<file path="src/rtl/fir.sv">
// Four-tap FIR filter with serially loadable coefficients.
// Coefficients shift in on the sample bus while s_set_coeffs is high;
// accepted samples shift through a delay line, and the registered output
// is the saturated sum of products of the current taps and delay line.
module fir #(
    parameter int TAPS   = 4,
    parameter int DIN_W  = 6,
    parameter int DOUT_W = 8
) (
    input  logic                     clk,
    input  logic                     reset,
    input  logic signed [DIN_W-1:0]  s_axis_fir_tdata,
    input  logic                     s_axis_fir_tvalid,
    input  logic                     s_set_coeffs,
    input  logic                     s_axis_fir_tready,
    output logic signed [DOUT_W-1:0] m_axis_fir_tdata,
    output logic                     m_axis_fir_tvalid,
    output logic [3:0]               m_axis_fir_tkeep
);

    // Products are 2*DIN_W bits; two extra bits hold the four-term sum.
    localparam int SUM_W = 2 * DIN_W + 2;
    localparam logic signed [SUM_W-1:0] OUT_MAX = SUM_W'((2 ** (DOUT_W - 1)) - 1);
    localparam logic signed [SUM_W-1:0] OUT_MIN = -OUT_MAX - SUM_W'(1);

    logic signed [DIN_W-1:0]  r_h [TAPS];
    logic signed [DIN_W-1:0]  r_x [TAPS];
    logic                     r_accept;
    logic signed [DOUT_W-1:0] r_tdata;
    logic                     r_tvalid;
    logic signed [SUM_W-1:0]  w_sum;
    logic                     w_accept;

    // Clamp the full-width sum to the signed output range.
    function automatic logic signed [DOUT_W-1:0] sat(input logic signed [SUM_W-1:0] v);
        if (v > OUT_MAX) begin
            return OUT_MAX[DOUT_W-1:0];
        end else if (v < OUT_MIN) begin
            return OUT_MIN[DOUT_W-1:0];
        end else begin
            return v[DOUT_W-1:0];
        end
    endfunction

    // A coefficient load takes priority, so a sample offered alongside it is dropped.
    assign w_accept = !s_set_coeffs && s_axis_fir_tvalid && s_axis_fir_tready;

    // Full-width sum of products from the current taps and delay line.
    always_comb begin
        w_sum = '0;
        for (int i = 0; i < TAPS; i++) begin
            w_sum = w_sum + SUM_W'(r_h[i]) * SUM_W'(r_x[i]);
        end
    end

    // Coefficient shift register: new word enters at the top tap, h0 holds the oldest.
    always_ff @(posedge clk) begin
        if (!reset) begin
            for (int i = 0; i < TAPS; i++) begin
                r_h[i] <= '0;
            end
        end else if (s_set_coeffs) begin
            r_h[TAPS-1] <= s_axis_fir_tdata;
            for (int i = 0; i < TAPS - 1; i++) begin
                r_h[i] <= r_h[i+1];
            end
        end
    end

    // Sample delay line and accept flag; the line holds when nothing is accepted.
    always_ff @(posedge clk) begin
        if (!reset) begin
            for (int i = 0; i < TAPS; i++) begin
                r_x[i] <= '0;
            end
            r_accept <= 1'b0;
        end else begin
            r_accept <= w_accept;
            if (w_accept) begin
                r_x[0] <= s_axis_fir_tdata;
                for (int i = 1; i < TAPS; i++) begin
                    r_x[i] <= r_x[i-1];
                end
            end
        end
    end

    // Output register advances only while downstream is ready.
    always_ff @(posedge clk) begin
        if (!reset) begin
            r_tdata  <= '0;
            r_tvalid <= 1'b0;
        end else if (s_axis_fir_tready) begin
            r_tdata  <= sat(w_sum);
            r_tvalid <= r_accept;
        end
    end

    assign m_axis_fir_tdata  = r_tdata;
    assign m_axis_fir_tvalid = r_tvalid;
    assign m_axis_fir_tkeep  = 4'b0001;

endmodule

</file>
<file path="config.mk">
export PLATFORM = asap7
export DESIGN_NAME = fir
export DESIGN_NICKNAME = d
export VERILOG_FILES = /design/src/rtl/fir.sv
export SDC_FILE = /design/constraint.sdc
export NUM_CORES = 1
export LEC_CHECK = 0
export ABC_AREA = 1
export BUFFER_PORTS_ARGS = -buffer_cell BUFx2_ASAP7_75t_R
export CORE_UTILIZATION = 40
export CORNER = WC
export CTS_CLUSTER_DIAMETER = 25
export DETAILED_ROUTE_END_ITERATION = 8
export PLACE_DENSITY = 0.69
export SETUP_SLACK_MARGIN = 20.0
export SYNTH_ARGS = -nofsm -noshare
export SYNTH_HDL_FRONTEND = slang
export SYNTH_SLANG_ARGS = --single-unit
</file>
<file path="constraint.sdc">
# times in ps, capacitances in fF
create_clock -name clk -period 1240 [get_ports clk]
set_input_delay 62 -clock clk [delete_from_list [all_inputs] [get_ports clk]]
set_output_delay 62 -clock clk [all_outputs]
set_load 5 [all_outputs]
</file>
==> impl_metrics.yaml, run 1 <==
placement:
  portBuffers: 19
  dp.final_hpwl_mm: 2.26
  place_congestion: 0.596
  dp_slack_ps: -110
pwr:
  p_leak_nw: 2070
  powerDensity_nw_per_um2: 813
  ir_drop_mv: 0.612
grt:
  overflow: 0
  grt_pass1_wl_mm: 4.06
  grt_usage_pct: 8.45
  grt_pass1_vias: 8283
  grt_max_degree: 26
clock_tree:
  clock_latency_ps: 94
  htreeDepth: 3
  cts_buffer_depth: 2
  cts_made_buffers: 9
  clkSlewWorstSetupHoldPaths_ps: 35
  cts_tree: "built"
  root_buffer: "BUFx4"
  clkSinkCount: 58
detailed_routing:
  antenna_left: 0
  wl_m3_mm: 1.32
  vias: 8422
  routedWlPerCell_um: 1.77
  drt-pass1-iter-count: 4
  viasPerCell: 5.98
  drc_errors: 0
  m4_length_um: 284
  drtIter0Drc: 151
  wl_m2_um: 865
  wl_mm: 2.50
sta:
  fmax_mhz: 760
  hold_viol: 0
  tightest_slew_ps: 251
  maxSlewViolCount: 0
  holdWs_ps: 5.76
  finalWorstSetupSlack_ps: -75.6
  period_minus_slack_ps: 1316
  clock_skew_ps: 7.07
  setup_viol: 8
  grt_setup_unrepaired: "true"
  relSlewSlack_pct: 21.5
  period_share_pct: 106
cells_and_area:
  final_common_cell: "INVx1"
  fill_cells: 1513
  layout_common_cells: "297 x INVx1, 201 x BUFx2, 148 x FAx1, 146 x NOR2x1, 69 x XOR2x2"
  antennaDiodeCount: 0
  syn2layout_area_growth_pct: 18.1
  final_layout_size_suffix_gt1_share_pct: 34.8
  nets: 1435
critical_path:
  setup.worst_path.start_class: "flop"
  r2r_end: "m_axis_fir_tdata[1]"
  worstPathRequired_ps: 1327
  end_kind: "flop"
  rr_worst_depth: 27
  cp_max_fo: 5
  rr_startpoint: "r_x[2][1]"
  arrival_ps: 1402
  critPathKind: "flop to flop"
  regToRegSetupSlack_ps: -76
run:
  drv_cap: 0
synth:
  synth_top_cell_area_share_pct: 25.0
  ys_top_cells_by_area: "FAx1 25%, DFFHQNx1 14%, INVx1 11%"
  synth-seq-cells: 58
  ys_types: 36
  seq_area_frac_synth_pct: 14.0
  netlist_instances: 1067
  netlist_area_sq_um: 121
  async_reset_ff_share_pct: 0
  avgSynthCellArea_sq_um: 0.113
  synth_flop_cell: "DFFHQNx1"
  ys_warn_count: 1
  synth_top_cell_by_area: "FAx1"
floorplan:
  pin_count: 24
  initial_utilization_pct: 40.4
  rows: 64
  die_h_um: 19.4
  die_w_um: 19.4
  die_area_sq_um: 376
  core-area_sq_um: 300
hold_path:
  holdPathStages: 2
  worstHoldEndpoint: "r_h[3][1]"
  hp-class: "primary input to flop"
  hold_start: "s_axis_fir_tdata[1]"
status:
  outcome: "finished with violations"
  violations: "negative setup slack"
-- state kept, by name (all words and copies together) (netlist names) --
register / flops
m_axis_fir_tdata: 8
m_axis_fir_tvalid: 1
r_accept: 1
r_h: 24
r_x: 24
-- logic make-up after synthesis --
kind of cell    after synthesis  synth area share, %
compound gates              130                 12.4
xor+xnor                     96                 12.8
fa+ha+maj                   150                 25.2
buf+inv                     376                 16.2
flops                        58                 14.0
other cells                   2               0.0724
simple gates                255                 19.3
-- layer usage --
layer,vias up,share of wire (%),global-route usage (%)
M7,-,0,0
M6,0,0,0
M5,0,0.96,1.01
M4,25,11,1.96
M3,476,53,18.3
M2,4770,35,19.4
M1,3151,-,-
-- cells in the mapped netlist (2+ instances only) --
| master | number |
|---|---|
| AO22x1 | 48 |
| NAND2x2 | 4 |
| BUFx2 | 47 |
| AO21x1 | 24 |
| MAJx2 | 2 |
| XOR2x1 | 3 |
| BUFx12f | 4 |
| NAND3x1 | 3 |
| AO32x1 | 7 |
| AOI21x1 | 23 |
| DFFHQNx1 | 58 |
| INVx3 | 2 |
| OAI21x1 | 14 |
| NOR2x1 | 151 |
| BUFx6f | 5 |
| INVx2 | 6 |
| FAx1 | 148 |
| INVx1 | 307 |
| BUFx3 | 5 |
| XOR2x2 | 69 |
| OR3x1 | 3 |
| OA21x2 | 13 |
| AND3x1 | 7 |
| XNOR2x1 | 2 |
| NAND2x1 | 48 |
| AND2x2 | 28 |
| NOR2x2 | 6 |
| XNOR2x2 | 22 |
-- power breakdown --
| group | internal [mW] | total, mW | switching (mW) | leakage [nW] |
|---|---|---|---|---|
| Clock | 0.0307 | 0.0493 | 0.0185 | 49.4 |
| Sequential | 0.0452 | 0.0462 | 0.000905 | 151 |
| Combinational | 0.00778 | 0.0206 | 0.0109 | 1870 |
| Total | 0.0836 | 0.116 | 0.0304 | 2070 |
-- critical path, cell delays in order (launching register included) --
cell and delay, ps:
DFFHQNx1 95, BUFx6f 40, NOR2x1 20, XOR2x2 44, XOR2x2 54, FAx1 79, BUFx3 46, XOR2x2 53
FAx1 62, INVx1 27, FAx1 62, INVx1 27, FAx1 62, INVx1 30, FAx1 84, NOR2x1 42
FAx1 42, INVx1 35, FAx1 50, NOR2x1 26, OR3x1 44, AND2x2 34, AOI21x1 24, XNOR2x2 60
OR4x1 56, NOR2x1 32, OA21x2 56, AOI21x1 18
-- cell type report --
class	count	area [sq um]	share of cell area [%]
Multi-Input combinational cell	632	85.0	59.5
Timing Repair Buffer	256	20.3	14.2
Sequential cell	58	16.9	11.9
Inverter	315	14.1	9.86
Tap cell	128	3.73	2.61
Clock buffer	13	2.30	1.61
Clock inverter	3	0.248	0.174
Tie cell	4	0.175	0.123
-- timing repair --
item / 4_1_cts / 5_1_grt
hold buffers: 3 / 0
endpoints found under the setup margin: 8 / 8
pin swaps: 42 / 47
cloned: 1 / 0
setup buffers: 17 / 12
resized for setup: 2 / 4
hold endpoints to repair: 5 / 0
-- per-stage QoR --
| stage | cell area (sq um) | setup TNS, ps | std cells | power (mW) | utilization, % |
|---|---|---|---|---|---|
| 2_1_floorplan | 121 | -166 | 1069 | 0.0628 | - |
| 3_3_place_gp | 137 | -709 | 1360 | 0.0676 | 45.8 |
| 3_5_place_dp | 137 | -813 | 1360 | 0.0678 | 45.8 |
| 4_1_cts | 142 | -626 | 1397 | 0.116 | 47.3 |
| 5_1_grt | 143 | -1047 | 1409 | 0.119 | 47.7 |
| 6_report | 143 | -545 | 1409 | 0.116 | 47.7 |
-- worst max path at each step --
stage | to | from | depth (start not counted) | slack (ps)
2_1_floorplan | m_axis_fir_tdata[0] | r_x[2][1] | 27 | -26
3_3_place_gp | m_axis_fir_tdata[0] | r_x[2][1] | 26 | -97
3_5_place_dp | m_axis_fir_tdata[3] | r_h[2][4] | 28 | -110
4_1_cts | m_axis_fir_tdata[1] | r_x[2][1] | 26 | -86
5_1_grt | m_axis_fir_tdata[0] | r_x[2][1] | 27 | -139
6_report | m_axis_fir_tdata[1] | r_x[2][1] | 27 | -76
Note: power is estimated with default switching activity, not from simulation.
==> run 2, diff against run 1 <==
--- a/config.mk
+++ b/config.mk
@@ -13,6 +13,7 @@
 export DETAILED_ROUTE_END_ITERATION = 8
 export PLACE_DENSITY = 0.69
 export SETUP_SLACK_MARGIN = 20.0
+export SKIP_CTS_REPAIR_TIMING = 1
 export SYNTH_ARGS = -nofsm -noshare
 export SYNTH_HDL_FRONTEND = slang
 export SYNTH_SLANG_ARGS = --single-unit
==> impl_metrics.yaml, run 2 (synthesis gave the netlist of run 1 again) <==
pwr:
  p_int_mw: 0.0835
  pwr-share-clk_pct: 42.7
  p_leak_nw: 2040
  switching_share_pct: 26.3
  seqPwrFrac_pct: 39.8
  power_switching_mw: 0.0306
  power_frac_comb_pct: 17.5
  powerDensity_nw_per_um2: 820
  ir_drop_mv: 0.613
  power_mw: 0.116
cells_and_area:
  final_common_cell: "INVx1"
  stdcell_count: 1399
  syn2layout_area_growth_pct: 17.2
  fill_cells: 1525
  layout_common_cells: "298 x INVx1, 197 x BUFx2, 148 x NOR2x1, 148 x FAx1, 69 x XOR2x2"
  final_layout_size_suffix_gt1_share_pct: 34.1
  fin_util_pct: 47.3
  fin_area_sq_um: 142
  nets: 1425
  antennaDiodeCount: 0
clock_tree:
  cts_made_buffers: 9
  root_buffer: "BUFx4"
  cts_tree: "built"
  clkSlewWorstSetupHoldPaths_ps: 36
  htreeDepth: 3
  cts_buffer_depth: 2
  clkSinkCount: 58
  clock_latency_ps: 93
floorplan:
  die_area_sq_um: 376
  initial_utilization_pct: 40.4
  die_h_um: 19.4
  pin_count: 24
  core-area_sq_um: 300
  rows: 64
  die_w_um: 19.4
sta:
  grt_setup_unrepaired: "true"
  period_share_pct: 107
  finalWorstSetupSlack_ps: -87.9
  tns_ps: -630
  clock_skew_ps: 7.29
  tightest_slew_ps: 258
  maxSlewViolCount: 0
  fmax_mhz: 753
  period_minus_slack_ps: 1328
  relSlewSlack_pct: 19.4
  hold_viol: 0
  setup_viol: 8
  holdWs_ps: 5.78
detailed_routing:
  vias: 8326
  wl_mm: 2.48
  drt-pass1-iter-count: 4
  drtIter0Drc: 170
  drc_errors: 0
  antenna_left: 0
  routedWlPerCell_um: 1.77
  viasPerCell: 5.95
status:
  violations: "negative setup slack"
  outcome: "finished with violations"
grt:
  grt_pass1_wl_mm: 4.02
  grt_max_degree: 26
  grt_usage_pct: 8.38
  overflow: 0
  grt_pass1_vias: 8179
critical_path:
  arrival_ps: 1418
  setup.worst_path.start_class: "flop"
  critPathKind: "flop to flop"
  end_kind: "flop"
  cp_max_fo: 5
  worstPathRequired_ps: 1330
placement:
  dpl_cell_area_sq_um: 137
  post-place-cells: 1360
  dp_slack_ps: -110
  dp.final_hpwl_mm: 2.26
  portBuffers: 19
  place_congestion: 0.596
hold_path:
  hp-class: "primary input to flop"
run:
  drv_cap: 0
run 2: cell types whose count changed in the layout (fill, tap and decap cells not counted):
cell	delta
BUFx4f	-1
BUFx6f	-1
BUFx3	-4
NOR2x1	+2
INVx2	-1
NOR2x2	-2
INVx1	+1
BUFx2	-4
run 2: worst paths after layout:
kind                       start  depth (start not counted)                   to  slack [ps]
max                    r_x[2][1]                         27  m_axis_fir_tdata[3]         -88
min          s_axis_fir_tdata[1]                          2            r_h[3][1]           6
max reg2reg            r_x[2][1]                         27  m_axis_fir_tdata[3]         -88
min reg2reg    m_axis_fir_tvalid                          1    m_axis_fir_tvalid          76
run 2: area by class of cell:
type / instances / area (sq um) / area share (%)
repair buffers: 246 / 19.4 / 13.7
clock inverters: 3 / 0.248 / 0.175
clock buffers: 13 / 2.30 / 1.63
flip-flops and latches: 58 / 16.9 / 11.9
inverters: 315 / 14.1 / 9.92
tie cells: 4 / 0.175 / 0.123
multi-input cells: 632 / 84.8 / 59.9
well taps: 128 / 3.73 / 2.63
run 2: critical path, cell delays in order, from the launching register on:
cell	delay [ps]
DFFHQNx1	102
BUFx6f	41
NOR2x1	19
XOR2x2	44
XOR2x2	55
FAx1	75
BUFx3	44
XOR2x2	53
FAx1	62
INVx1	27
FAx1	62
INVx1	27
FAx1	62
INVx1	30
FAx1	84
NOR2x1	44
FAx1	44
INVx1	35
FAx1	50
NOR2x1	31
OR3x1	45
AND2x2	35
AOI21x1	24
XNOR2x2	59
OR4x1	55
NOR2x1	33
OA21x2	56
AOI21x1	22
run 2: power groups by stage:
stage | clock, mW | sequential [mW] | combinational [mW]
floorplan | 0 | 0.0476 | 0.0152
global placement | 0 | 0.0480 | 0.0197
detailed placement | 0 | 0.0480 | 0.0198
CTS | 0.0496 | 0.0463 | 0.0198
global route | 0.0512 | 0.0463 | 0.0213
finish | 0.0495 | 0.0462 | 0.0204
run 2: per-layer routing:
layer | track usage [%] | up-vias | wire length, um
M1 | - | 3129 | -
M2 | 19.4 | 4713 | 874
M3 | 18.0 | 458 | 1310
M4 | 1.91 | 26 | 270
M5 | 1.08 | 0 | 27
M6 | 0 | 0 | 0
M7 | 0 | - | 0
